## config.mk

```make
export PLATFORM = ihp-sg13g2
export DESIGN_NAME = mc_ctrl_flat
export DESIGN_NICKNAME = d
export VERILOG_FILES = /design/src/rtl/mc_pkg.sv /design/src/rtl/mc_ctrl_if.sv /design/src/rtl/mc_decode.sv /design/src/rtl/mc_ctrl.sv /design/src/flat_wrapper.sv
export SDC_FILE = /design/constraint.sdc
export NUM_CORES = 1
export LEC_CHECK = 0
export BUFFER_PORTS_ARGS = -buffer_cell sg13g2_buf_2
export CAP_MARGIN = 40
export CORE_MARGIN = 24
export CORE_UTILIZATION = 40
export DETAILED_ROUTE_END_ITERATION = 8
export PLACE_DENSITY = 0.76
export SLEW_MARGIN = 20
export SYNTH_ARGS = -nofsm -noshare
export SYNTH_HDL_FRONTEND = slang
export SYNTH_SLANG_ARGS = --single-unit
export TNS_END_PERCENT = 10
```

## constraint.sdc

```tcl
create_clock -name clock -period 2.3 [get_ports clock]
set_input_delay 0.115 -clock clock [delete_from_list [all_inputs] [get_ports clock]]
set_output_delay 0.115 -clock clock [all_outputs]
set_load 0.01 [all_outputs]
```

## src/rtl/mc_pkg.sv

```systemverilog
// ---------------------------------------------------------------------------
// mc_pkg -- shared definitions for the multi-cycle MIPS-subset sequencer.
//   state_t  : sequencer state codes (exposed on the 3-bit debug port)
//   iclass_t : instruction classes produced by mc_decode
//   ALU_*    : aluop codes understood by the datapath ALU
//   PC_SRC_* : pc_src mux selects
//   OP_*/FN_*: opcode and R-type funct encodings
// Optional feature macro used by mc_ctrl: MC_CTRL_PERF_CNT_EN
// ---------------------------------------------------------------------------
package mc_pkg;

   typedef enum logic [2:0] {
      S_FETCH  = 3'd0,
      S_DECODE = 3'd1,
      S_EXEC   = 3'd2,
      S_MEM    = 3'd3,
      S_WB     = 3'd4,
      S_HALT   = 3'd5
   } state_t;

   typedef enum logic [2:0] {
      C_RTYPE   = 3'd0,
      C_IALU    = 3'd1,
      C_LW      = 3'd2,
      C_SW      = 3'd3,
      C_BEQ     = 3'd4,
      C_JUMP    = 3'd5,
      C_ILLEGAL = 3'd6
   } iclass_t;

   localparam logic [4:0] ALU_ADD = 5'd0;
   localparam logic [4:0] ALU_SUB = 5'd1;
   localparam logic [4:0] ALU_AND = 5'd2;
   localparam logic [4:0] ALU_OR  = 5'd3;
   localparam logic [4:0] ALU_XOR = 5'd4;
   localparam logic [4:0] ALU_SLT = 5'd5;
   localparam logic [4:0] ALU_LUI = 5'd6;

   localparam logic [1:0] PC_SRC_PC4    = 2'd0;
   localparam logic [1:0] PC_SRC_BRANCH = 2'd1;
   localparam logic [1:0] PC_SRC_JUMP   = 2'd2;

   localparam logic [5:0] OP_RTYPE = 6'b000000;
   localparam logic [5:0] OP_J     = 6'b000010;
   localparam logic [5:0] OP_BEQ   = 6'b000100;
   localparam logic [5:0] OP_ADDI  = 6'b001000;
   localparam logic [5:0] OP_ANDI  = 6'b001100;
   localparam logic [5:0] OP_ORI   = 6'b001101;
   localparam logic [5:0] OP_XORI  = 6'b001110;
   localparam logic [5:0] OP_LUI   = 6'b001111;
   localparam logic [5:0] OP_LW    = 6'b100011;
   localparam logic [5:0] OP_SW    = 6'b101011;

   localparam logic [5:0] FN_ADD = 6'b100000;
   localparam logic [5:0] FN_SUB = 6'b100010;
   localparam logic [5:0] FN_AND = 6'b100100;
   localparam logic [5:0] FN_OR  = 6'b100101;
   localparam logic [5:0] FN_XOR = 6'b100110;
   localparam logic [5:0] FN_SLT = 6'b101010;

endpackage

```

## src/rtl/mc_ctrl_if.sv

```systemverilog
// ---------------------------------------------------------------------------
// mc_ctrl_if -- shared instruction/data memory port of the sequencer.
//   mem_req  : request, held high until the memory acknowledges
//   mem_we   : write (sw) qualifier, meaningful only while mem_req is high
//   iord     : address select, 0 = pc, 1 = ALUOut
//   mem_ack  : memory completes the request in this cycle
// Handshake: a transfer completes in every cycle where mem_req and mem_ack
// are both high; mem_req never drops before that except on reset or an ack
// timeout, and mem_ack is ignored while mem_req is low.
// Modports: master = sequencer (mc_ctrl), slave = memory.
// ---------------------------------------------------------------------------
interface mc_ctrl_if;
   logic mem_req;
   logic mem_we;
   logic iord;
   logic mem_ack;

   modport master (output mem_req, output mem_we, output iord, input mem_ack);
   modport slave  (input mem_req, input mem_we, input iord, output mem_ack);
endinterface

```

## src/rtl/mc_decode.sv

```systemverilog
// ---------------------------------------------------------------------------
// mc_decode -- combinational decode of the registered IR fields.
//   op, funct  : IR[31:26], IR[5:0]
//   iclass     : instruction class driving the sequencer's state walk
//   aluop      : ALU_* code for the operation
//   alu_src    : 1 = second ALU operand is the extended immediate
//   if_extend  : 1 = sign-extend the immediate, 0 = zero-extend
//   illegal    : op/funct combination outside the supported subset
// ---------------------------------------------------------------------------
module mc_decode
   import mc_pkg::*;
(
   input  logic [5:0] op,
   input  logic [5:0] funct,
   output iclass_t    iclass,
   output logic [4:0] aluop,
   output logic       alu_src,
   output logic       if_extend,
   output logic       illegal
);

   always_comb begin
      iclass    = C_ILLEGAL;
      aluop     = ALU_ADD;
      alu_src   = 1'b0;
      if_extend = 1'b0;
      case (op)
         OP_RTYPE: begin
            iclass = C_RTYPE;
            case (funct)
               FN_ADD:  aluop = ALU_ADD;
               FN_SUB:  aluop = ALU_SUB;
               FN_AND:  aluop = ALU_AND;
               FN_OR:   aluop = ALU_OR;
               FN_XOR:  aluop = ALU_XOR;
               FN_SLT:  aluop = ALU_SLT;
               default: iclass = C_ILLEGAL;
            endcase
         end
         OP_ADDI: begin iclass = C_IALU; aluop = ALU_ADD; alu_src = 1'b1; if_extend = 1'b1; end
         OP_ANDI: begin iclass = C_IALU; aluop = ALU_AND; alu_src = 1'b1; end
         OP_ORI:  begin iclass = C_IALU; aluop = ALU_OR;  alu_src = 1'b1; end
         OP_XORI: begin iclass = C_IALU; aluop = ALU_XOR; alu_src = 1'b1; end
         OP_LUI:  begin iclass = C_IALU; aluop = ALU_LUI; alu_src = 1'b1; end
         OP_LW:   begin iclass = C_LW;   aluop = ALU_ADD; alu_src = 1'b1; if_extend = 1'b1; end
         OP_SW:   begin iclass = C_SW;   aluop = ALU_ADD; alu_src = 1'b1; if_extend = 1'b1; end
         // beq compares two registers; the immediate is still sign-extended
         // so the branch offset path sees the right value.
         OP_BEQ:  begin iclass = C_BEQ;  aluop = ALU_SUB; if_extend = 1'b1; end
         OP_J:    iclass = C_JUMP;
         default: iclass = C_ILLEGAL;
      endcase
      illegal = (iclass == C_ILLEGAL);
   end

endmodule

```

## src/rtl/mc_ctrl.sv

```systemverilog
// ---------------------------------------------------------------------------
// mc_ctrl -- multi-cycle sequencer for the MIPS-subset datapath.
// Walks each instruction through FETCH/DECODE/EXEC/MEM/WB, sharing one
// memory port for instruction and data, and drives every datapath
// enable/select. Strobes are combinational from state + IR decode and last
// one cycle.
// Ports:
//   clock, reset        : clock, synchronous active-high reset
//   op, funct, zero     : IR fields and ALU zero flag
//   mem (master)        : mem_req/mem_we/iord out, mem_ack in
//   ir_write, pc_write, pc_src, reg_write, reg_dst, mem_to_reg,
//   alu_src, if_extend, aluop : datapath controls
//   state               : current state code (debug)
//   halted, illegal, bus_err : sticky status, cleared only by reset
// Parameters:
//   ACK_TIMEOUT : max cycles waiting for mem_ack in FETCH/MEM, 0 = never
//   CNT_W       : perf counter width (only with MC_CTRL_PERF_CNT_EN)
// Optional feature macro MC_CTRL_PERF_CNT_EN adds cycle_cnt (non-HALT
// cycles) and instr_cnt (returns to FETCH); both wrap.
// ---------------------------------------------------------------------------
module mc_ctrl
   import mc_pkg::*;
#(
   parameter int ACK_TIMEOUT = 16
`ifdef MC_CTRL_PERF_CNT_EN
   , parameter int CNT_W = 32
`endif
) (
   input  logic       clock,
   input  logic       reset,
   input  logic [5:0] op,
   input  logic [5:0] funct,
   input  logic       zero,
   mc_ctrl_if.master  mem,
   output logic       ir_write,
   output logic       pc_write,
   output logic [1:0] pc_src,
   output logic       reg_write,
   output logic       reg_dst,
   output logic       mem_to_reg,
   output logic       alu_src,
   output logic       if_extend,
   output logic [4:0] aluop,
   output logic [2:0] state,
   output logic       halted,
   output logic       illegal,
   output logic       bus_err
`ifdef MC_CTRL_PERF_CNT_EN
   ,
   output logic [CNT_W-1:0] cycle_cnt,
   output logic [CNT_W-1:0] instr_cnt
`endif
);

   // The counter only needs to reach ACK_TIMEOUT-1.
   localparam int TW = (ACK_TIMEOUT > 1) ? $clog2(ACK_TIMEOUT) : 1;
   localparam logic [TW-1:0] T_LAST = TW'(ACK_TIMEOUT - 1);

   state_t        state_q, state_d;
   logic [TW-1:0] cnt_q, cnt_d;
   logic          illegal_q, illegal_d;
   logic          bus_err_q, bus_err_d;

   iclass_t    dec_class;
   logic [4:0] dec_aluop;
   logic       dec_alu_src;
   logic       dec_if_extend;
   logic       dec_illegal;

   logic req, we, sel_alu, timed_out;

   mc_decode u_decode (
      .op        (op),
      .funct     (funct),
      .iclass    (dec_class),
      .aluop     (dec_aluop),
      .alu_src   (dec_alu_src),
      .if_extend (dec_if_extend),
      .illegal   (dec_illegal)
   );

   // Last un-acked cycle allowed; an ack arriving in this cycle still wins.
   assign timed_out = (ACK_TIMEOUT != 0) && (cnt_q == T_LAST);

   always_comb begin
      state_d    = state_q;
      cnt_d      = '0;            // any cycle that leaves a wait state clears it
      illegal_d  = illegal_q;
      bus_err_d  = bus_err_q;
      req        = 1'b0;
      we         = 1'b0;
      sel_alu    = 1'b0;
      ir_write   = 1'b0;
      pc_write   = 1'b0;
      pc_src     = PC_SRC_PC4;
      reg_write  = 1'b0;
      reg_dst    = 1'b0;
      mem_to_reg = 1'b0;
      case (state_q)
         S_FETCH: begin
            req = 1'b1;
            if (mem.mem_ack) begin
               ir_write = 1'b1;
               pc_write = 1'b1;
               state_d  = S_DECODE;
            end else if (timed_out) begin
               bus_err_d = 1'b1;
               state_d   = S_HALT;
            end else begin
               cnt_d = cnt_q + TW'(1);
            end
         end
         S_DECODE: begin
            if (dec_illegal) begin
               illegal_d = 1'b1;
               state_d   = S_HALT;
            end else if (dec_class == C_JUMP) begin
               pc_write = 1'b1;
               pc_src   = PC_SRC_JUMP;
               state_d  = S_FETCH;
            end else begin
               state_d = S_EXEC;
            end
         end
         S_EXEC: begin
            case (dec_class)
               C_LW, C_SW: state_d = S_MEM;
               C_BEQ: begin
                  pc_write = zero;
                  pc_src   = PC_SRC_BRANCH;
                  state_d  = S_FETCH;
               end
               default: state_d = S_WB;
            endcase
         end
         S_MEM: begin
            req     = 1'b1;
            sel_alu = 1'b1;
            we      = (dec_class == C_SW);
            if (mem.mem_ack) begin
               state_d = (dec_class == C_SW) ? S_FETCH : S_WB;
            end else if (timed_out) begin
               bus_err_d = 1'b1;
               state_d   = S_HALT;
            end else begin
               cnt_d = cnt_q + TW'(1);
            end
         end
         S_WB: begin
            reg_write  = 1'b1;
            reg_dst    = (op == OP_RTYPE);
            mem_to_reg = (dec_class == C_LW);
            state_d    = S_FETCH;
         end
         S_HALT: state_d = S_HALT;
         default: state_d = S_FETCH;
      endcase
   end

   always_ff @(posedge clock) begin
      if (reset) begin
         state_q   <= S_FETCH;
         cnt_q     <= '0;
         illegal_q <= 1'b0;
         bus_err_q <= 1'b0;
      end else begin
         state_q   <= state_d;
         cnt_q     <= cnt_d;
         illegal_q <= illegal_d;
         bus_err_q <= bus_err_d;
      end
   end

   assign mem.mem_req = req;
   assign mem.mem_we  = we;
   assign mem.iord    = sel_alu;

   // ALU controls follow the decoded IR in every live state; the datapath
   // only consumes them in EXEC (and holds ALUOut afterwards).
   assign aluop     = (state_q != S_HALT) ? dec_aluop     : ALU_ADD;
   assign alu_src   = (state_q != S_HALT) && dec_alu_src;
   assign if_extend = (state_q != S_HALT) && dec_if_extend;

   assign state   = state_q;
   assign halted  = (state_q == S_HALT);
   assign illegal = illegal_q;
   assign bus_err = bus_err_q;

`ifdef MC_CTRL_PERF_CNT_EN
   logic [CNT_W-1:0] cycle_cnt_q, cycle_cnt_d;
   logic [CNT_W-1:0] instr_cnt_q, instr_cnt_d;

   always_comb begin
      cycle_cnt_d = cycle_cnt_q;
      instr_cnt_d = instr_cnt_q;
      if (state_q != S_HALT) cycle_cnt_d = cycle_cnt_q + CNT_W'(1);
      if ((state_q != S_FETCH) && (state_d == S_FETCH)) instr_cnt_d = instr_cnt_q + CNT_W'(1);
   end

   always_ff @(posedge clock) begin
      if (reset) begin
         cycle_cnt_q <= '0;
         instr_cnt_q <= '0;
      end else begin
         cycle_cnt_q <= cycle_cnt_d;
         instr_cnt_q <= instr_cnt_d;
      end
   end

   assign cycle_cnt = cycle_cnt_q;
   assign instr_cnt = instr_cnt_q;
`endif

endmodule

```

## src/flat_wrapper.sv

```systemverilog
// flat-port wrapper written by rule: the top's interface ports become plain ports
module mc_ctrl_flat import mc_pkg::*;
#(
   parameter int ACK_TIMEOUT = 16

)
  (clock, reset, op, funct, zero, ir_write, pc_write, pc_src, reg_write, reg_dst, mem_to_reg, alu_src, if_extend, aluop, state, halted, illegal, bus_err, mem_mem_req, mem_mem_we, mem_iord, mem_mem_ack);
  mc_ctrl_if mem_i ();
  input  logic clock;
  input  logic reset;
  input  logic [5:0] op;
  input  logic [5:0] funct;
  input  logic zero;
  output logic ir_write;
  output logic pc_write;
  output logic [1:0] pc_src;
  output logic reg_write;
  output logic reg_dst;
  output logic mem_to_reg;
  output logic alu_src;
  output logic if_extend;
  output logic [4:0] aluop;
  output logic [2:0] state;
  output logic halted;
  output logic illegal;
  output logic bus_err;
  output wire logic [$bits(mem_i.mem_req)-1:0] mem_mem_req;
  output wire logic [$bits(mem_i.mem_we)-1:0] mem_mem_we;
  output wire logic [$bits(mem_i.iord)-1:0] mem_iord;
  input wire logic [$bits(mem_i.mem_ack)-1:0] mem_mem_ack;
  assign mem_mem_req = mem_i.mem_req;
  assign mem_mem_we = mem_i.mem_we;
  assign mem_iord = mem_i.iord;
  assign mem_i.mem_ack = mem_mem_ack;
  mc_ctrl #(.ACK_TIMEOUT(ACK_TIMEOUT)) u_core (.clock(clock), .reset(reset), .op(op), .funct(funct), .zero(zero), .mem(mem_i), .ir_write(ir_write), .pc_write(pc_write), .pc_src(pc_src), .reg_write(reg_write), .reg_dst(reg_dst), .mem_to_reg(mem_to_reg), .alu_src(alu_src), .if_extend(if_extend), .aluop(aluop), .state(state), .halted(halted), .illegal(illegal), .bus_err(bus_err));
endmodule
```

==> reports/qor.csv, run 1 <==
stage;metric;value;unit
outcome;status;complete, no violations;
floorplanning;Starting Density;0.4205;
power;Comb pwr share;0.278;
synth;Yosys cell types;29;
place;RePlAce Congestion;0.5333;
clocking;cts hold-fix bufs;0;
timing;RSZ-0062 raised after global routing;no;
clocking;CTS Buf Count;3;
setup_path;Worst setup SP type;register;
power;Pwr per Cell Area;206.0;mW/mm²
floorplanning;chip height;111.5;µm
timing;Min Hold Slack;0.1336;ns
timing;setup TNS;0;ns
timing;final worst slack;0.9663;ns
floorplanning;IO Pins;39;
place;Post-DP Area;0.001956;mm²
drt;DRC;0;
clocking;Worst-path clk slew;0.05;ns
floorplanning;std cell rows;16;
finish;design area;0.001989;mm²
clocking;CTS tree;done;
timing;worst-margin pin slew;0.2391;ns
timing;final setup fails;0;
drt;routed len/inst;24.42;µm
setup_path;crit path max fanout;7;
timing;final hold violations;0;
finish;Syn-to-layout area delta;23.42;%
finish;ratio of cells with drive above 1 in the final layout;0.2457;
timing;fmax;749.8;MHz
synth;post-synth top area share;0.2737;
synth;Synth area leaders;dfrbpq_1 (27%), nand3_1 (6.2%), nor2_1 (5.9%);
synth;Seq/Total Area, Yosys;0.2737;
finish;most frequent cells in the layout;buf_2 (39), nor2_1 (13), inv_1 (11), nand3_1 (11), nor2b_1 (10);
worst_hold_path;Worst Hold Class;in2reg;
finish;most common cell after layout, fill and taps aside;buf_2;
clocking;root buffer cell;buf_2;
flow_run;Max-Cap Viols;0;
global_route;number of global-route vias before repair;1055;
power;Leakage;119.3;nW
timing;Clock Skews;0.002039;ns
timing;minimum clock period;1.334;ns
clocking;post_cts resized;0;
global_route;initial antenna violation count;0;
drt;Metal4 wire len;62;µm
floorplanning;n_taps;0;
timing;Tcrit/Tclk final;0.5799;
synth;Syn Area/Cell;12.59;µm²
finish;final-stage net count;192;
power;internal power;302.3;µW
clocking;CTS sink count;9;
drt;final wirelength;4273;µm
global_route;largest net degree at the start of global routing;9;
synth;mapped cell area;0.001611;mm²
global_route;Global Route Usage Sum;0.04913;
place;DP HPWL;3701;µm
power;Net Sw Frac;0.2616;
timing;max-fanout violation count;0;
synth;Synth Instances;128;
place;DP Worst Slack;1.055;ns
drt;drt first pass iters;4;
power;total power;409.6;µW
drt;initial DRC count;85;
drt;Routed Antenna Nets;0;
finish;fillers;252;
setup_path;CP Data Arrival Time;1.22;ns
timing;relative slew slack;0.9047;
clocking;setup bufs post-CTS;0;
clocking;Bufs on Longest Clock Path;2;
setup_path;Worst Path Required;2.18;ns
timing;Slew Viols, Final;0;
setup_path;Worst Setup End Kind;primary output;
synth;cell taking the most area after synthesis;dfrbpq_1;
finish;Layout Cells excl Fill;175;
global_route;first-pass GRT wire length;6912;µm
synth;count of warnings emitted by yosys;1;
floorplanning;Die ar.;0.01242;mm²
floorplanning;DIE WIDTH;111.5;µm
power;largest vdd supply drop;3.714;mV
drt;Metal3 routed WL;1729;µm
drt;vias per inst;5.811;
clocking;Clock Latency Late Sink;0.15;ns
power;Psw;107.2;µW
power;Flop pwr share;0.576;
finish;ANT cells;0;
finish;final core utilization;0.5189;
floorplanning;core footprint;0.003832;mm²
drt;vias post-DR;1017;
synth;Seq cells post-synth;9;
global_route;GRT Residual Overflow;0;
drt;Metal2 Wirelength;2481;µm
place;placed cells;171;
setup_path;crit path kind;reg2out;
clocking;H-tree depth;1;
power;clock share of power;0.146;
place;Port Buf Inserts;36;
==> synth_stat cells <==
library cell	n
a21o_1	5
a21oi_1	9
a221oi_1	4
a22oi_1	2
and2_1	5
and3_1	5
and4_1	2
buf_1	4
buf_8	2
dfrbpq_1	9
inv_1	10
nand2_1	6
nand2b_1	1
nand3_1	11
nand3b_1	2
nand4_1	5
nor2_1	13
nor2_2	1
nor2b_1	10
nor2b_2	1
nor3_1	5
nor4_1	1
nor4_2	2
o21ai_1	6
or2_1	1
tiehi	1
tielo	1
xnor2_1	2
xor2_1	2
==> flip-flops by register name, indices dropped and copies added, names as in the netlist <==
| signal | flops |
|---|---|
| u_core.illegal | 1 |
| u_core.bus_err | 1 |
| u_core.state | 3 |
| u_core.cnt_q | 4 |
==> power groups by stage <==
stage               Clock [mW]  Combinational [mW]  Sequential (mW)
floorplan                    0              0.0727            0.238
global placement             0               0.111            0.238
detailed placement           0               0.114            0.239
CTS                     0.0611               0.114            0.236
global route            0.0669               0.128            0.237
finish                  0.0599               0.114            0.236
==> area by class of cell <==
cell class / instances / area (µm²) / share of cell area
Clock inverter: 1 / 5.443 / 0.002737
Inverter: 10 / 54.43 / 0.02737
Timing Repair Buffer: 40 / 355.6 / 0.1788
Multi-Input combinational cell: 101 / 1025 / 0.5155
Sequential cell: 9 / 440.9 / 0.2217
Tie cell: 11 / 79.83 / 0.04015
Clock buffer: 3 / 27.22 / 0.01369
==> critical path, cell delays in order, from the launching register on <==
cell	delay [ns]
dfrbpq_1	0.25
buf_1	0.18
nor2b_1	0.26
and2_1	0.22
nor2_1	0.07
buf_2	0.09
==> final timing paths <==
path                                       from               to  slack, ns  cells after the start
worst max-delay path            u_core.state[0]         aluop[0]       0.97                      5
worst min-delay path                      reset   u_core.bus_err       0.13                      2
worst max register to register  u_core.state[0]  u_core.cnt_q[3]       1.04                      5
worst min register to register  u_core.cnt_q[3]  u_core.cnt_q[3]       0.31                      2
==> cell families after synthesis <==
family / after synthesis / share of synthesized area
flops: 9 / 0.2737
compound gates: 26 / 0.1734
buf+inv: 16 / 0.08108
xor+xnor: 4 / 0.03604
other cells: 2 / 0.009009
simple gates: 71 / 0.4268
==> layer usage <==
metal   track usage  part of all wire  vias up
Metal1            -                 -      542
Metal2       0.1335              0.58      454
Metal3      0.07074              0.40       21
Metal4            0             0.015        0
Metal5            0                 0        -
Note: power is estimated with default switching activity, not from simulation.
==> run 2, diff against run 1 <==
--- a/config.mk
+++ b/config.mk
@@ -10,7 +10,7 @@
 export CORE_MARGIN = 24
 export CORE_UTILIZATION = 40
 export DETAILED_ROUTE_END_ITERATION = 8
-export PLACE_DENSITY = 0.76
+export PLACE_DENSITY = 0.79
 export SLEW_MARGIN = 20
 export SYNTH_ARGS = -nofsm -noshare
 export SYNTH_HDL_FRONTEND = slang
==> constraint.sdc (replaced) <==
create_clock -name clock -period 1.2 [get_ports clock]
set_input_delay 0.06 -clock clock [delete_from_list [all_inputs] [get_ports clock]]
set_output_delay 0.06 -clock clock [all_outputs]
set_load 0.01 [all_outputs]
==> run 2 against run 1 <==
  * Total power is 95% higher
  * Non-clock buffer count is 3 higher
  * Design area is 1.6% higher
  * Sequential power is 92% higher
  * Wire length is 1.3% lower
  * Combinational power is 98% higher
  * Sequential cell count stayed put
  * Worst setup slack worse by 0.87 ns
==> reports/qor.csv, run 2 (synthesis gave the netlist of run 1 again) <==
stage;metric;value;unit
outcome;status;complete, no violations;
finish;most frequent cells in the layout;buf_2 (41), nor2_1 (12), inv_1 (11), nand3_1 (11);
global_route;GRT Residual Overflow;0;
timing;minimum clock period;1.105;ns
place;DP HPWL;3636;µm
drt;vias per inst;5.910;
global_route;initial antenna violation count;0;
clocking;root buffer cell;buf_2;
drt;routed len/inst;23.70;µm
clocking;Clock Latency Late Sink;0.16;ns
power;Leakage;120.7;nW
timing;RSZ-0062 raised after global routing;yes;
floorplanning;n_taps;0;
setup_path;Critical Path Most Common Cell;inv_1;
worst_hold_path;Hold Crit Depth;2;
global_route;first-pass GRT wire length;6796;µm
drt;DRC;0;
finish;Syn-to-layout area delta;25.45;%
drt;Routed Antenna Nets;0;
finish;max reg flops;4;
drt;drt first pass iters;4;
global_route;number of global-route vias before repair;1051;
setup_path;crit path buf inv count;4;
clocking;CTS sink count;9;
power;largest vdd supply drop;1.744;mV
setup_path;CP Data Arrival Time;1.05;ns
finish;ANT cells;0;
floorplanning;std cell rows;16;
power;Pwr per Cell Area;394.8;mW/mm²
timing;Slew Viols, Final;0;
global_route;Global Route Usage Sum;0.04830;
drt;final wirelength;4219;µm
setup_path;Worst Path Required;1.14;ns
global_route;largest net degree at the start of global routing;9;
drt;initial DRC count;88;
worst_hold_path;Worst Hold Class;in2reg;
place;Port Buf Inserts;36;
finish;register with the most flip-flops;u_core.cnt_q;
setup_path;R2R Setup Slk;0.13;ns
timing;final hold violations;0;
timing;final setup fails;0;
setup_path;Worst setup SP type;register;
finish;final-stage net count;195;
setup_path;Crit Reg-Reg Endpoint;u_core.cnt_q[3];
setup_path;Worst Setup End Kind;primary output;
timing;Tcrit/Tclk final;0.9209;
timing;worst-margin pin slew;0.2089;ns
timing;Clock Skews;0.01141;ns
finish;ratio of cells with drive above 1 in the final layout;0.2640;
clocking;cts hold-fix bufs;0;
worst_hold_path;HP Start;reset;
floorplanning;IO Pins;39;
timing;fmax;904.9;MHz
setup_path;crit path kind;reg2out;
place;RePlAce Congestion;0.5458;
clocking;CTS Buf Count;3;
floorplanning;DIE WIDTH;111.5;µm
setup_path;crit path max fanout;5;
floorplanning;core footprint;0.003832;mm²
flow_run;Max-Cap Viols;0;
worst_hold_path;hold endpoint;u_core.bus_err;
clocking;H-tree depth;1;
clocking;CTS tree;done;
setup_path;crit path cell chain;buf_1, inv_1, nand2_1, nor3_1, a221oi_1, inv_1, buf_2;
finish;most common cell after layout, fill and taps aside;buf_2;
floorplanning;Die ar.;0.01242;mm²
setup_path;Worst R2R Path Depth;6;
setup_path;reg2reg start;u_core.state[1];
power;total power;798.1;µW
clocking;Bufs on Longest Clock Path;2;
setup_path;CP delay by family, top;buffers and inverters;
finish;final core utilization;0.5275;
floorplanning;chip height;111.5;µm
setup_path;critical path depth in cells;7;
setup_path;Worst path max stage delay;0.22;ns
setup_path;Slowest-stage cell, CP;dfrbpq_1;
floorplanning;Starting Density;0.4205;
drt;vias post-DR;1052;
timing;max-fanout violation count;0;
clocking;Worst-path clk slew;0.05;ns
timing;relative slew slack;0.9167;
run 2: worst max-delay path by stage:
stage	slack, ns	to	startpoint
after global placement	0.15	u_core.cnt_q[3]	u_core.state[1]
after detailed placement	0.08	u_core.cnt_q[3]	u_core.state[1]
after floorplan	0.18	u_core.cnt_q[3]	u_core.state[0]
after global routing	-0.02	pc_write	u_core.state[1]
after CTS	0.07	u_core.cnt_q[3]	u_core.state[1]
final	0.09	pc_write	u_core.state[1]
run 2: final cells by class:
cell class                 count  area [µm²]
timing repair buffer          43       381.0
fill                         238        1811
inverter                      10       54.43
clock inverter                 1       5.443
multi-input combinational    101        1032
tie                           11       79.83
clock buffer                   3       27.22
sequential                     9       440.9
run 2: routing by layer:
layer | GRT usage | routed length [µm]
Metal2 | 0.1358 | 2460
Metal3 | 0.06608 | 1642
Metal4 | 0 | 117
Metal5 | 0 | 0
run 2: timing repair:
item / CTS / global route
resized for setup: 0 / 2
setup buffers: 0 / 1
setup endpoints to repair: 0 / 9
run 2: metrics by stage:
step | cells | area (µm²) | TNS [ns] | worst slack [ns] | hold slack, ns
global route | 178 | 2021 | -0.01916 | -0.01916 | 0.07707
CTS | 177 | 2005 | 0 | 0.06904 | 0.07361
detailed placement | 173 | 1972 | 0 | 0.07710 | 0.2392
floorplan | 137 | 1677 | 0 | 0.1829 | 0.1159
finish | 178 | 2021 | 0 | 0.09492 | 0.07515
global placement | 173 | 1972 | 0 | 0.1484 | 0.2406
run 2: power by group:
group	internal, mW	total, mW	switching [mW]
clock	0.0522	0.118	0.0659
combinational	0.102	0.226	0.124
sequential	0.433	0.454	0.0205
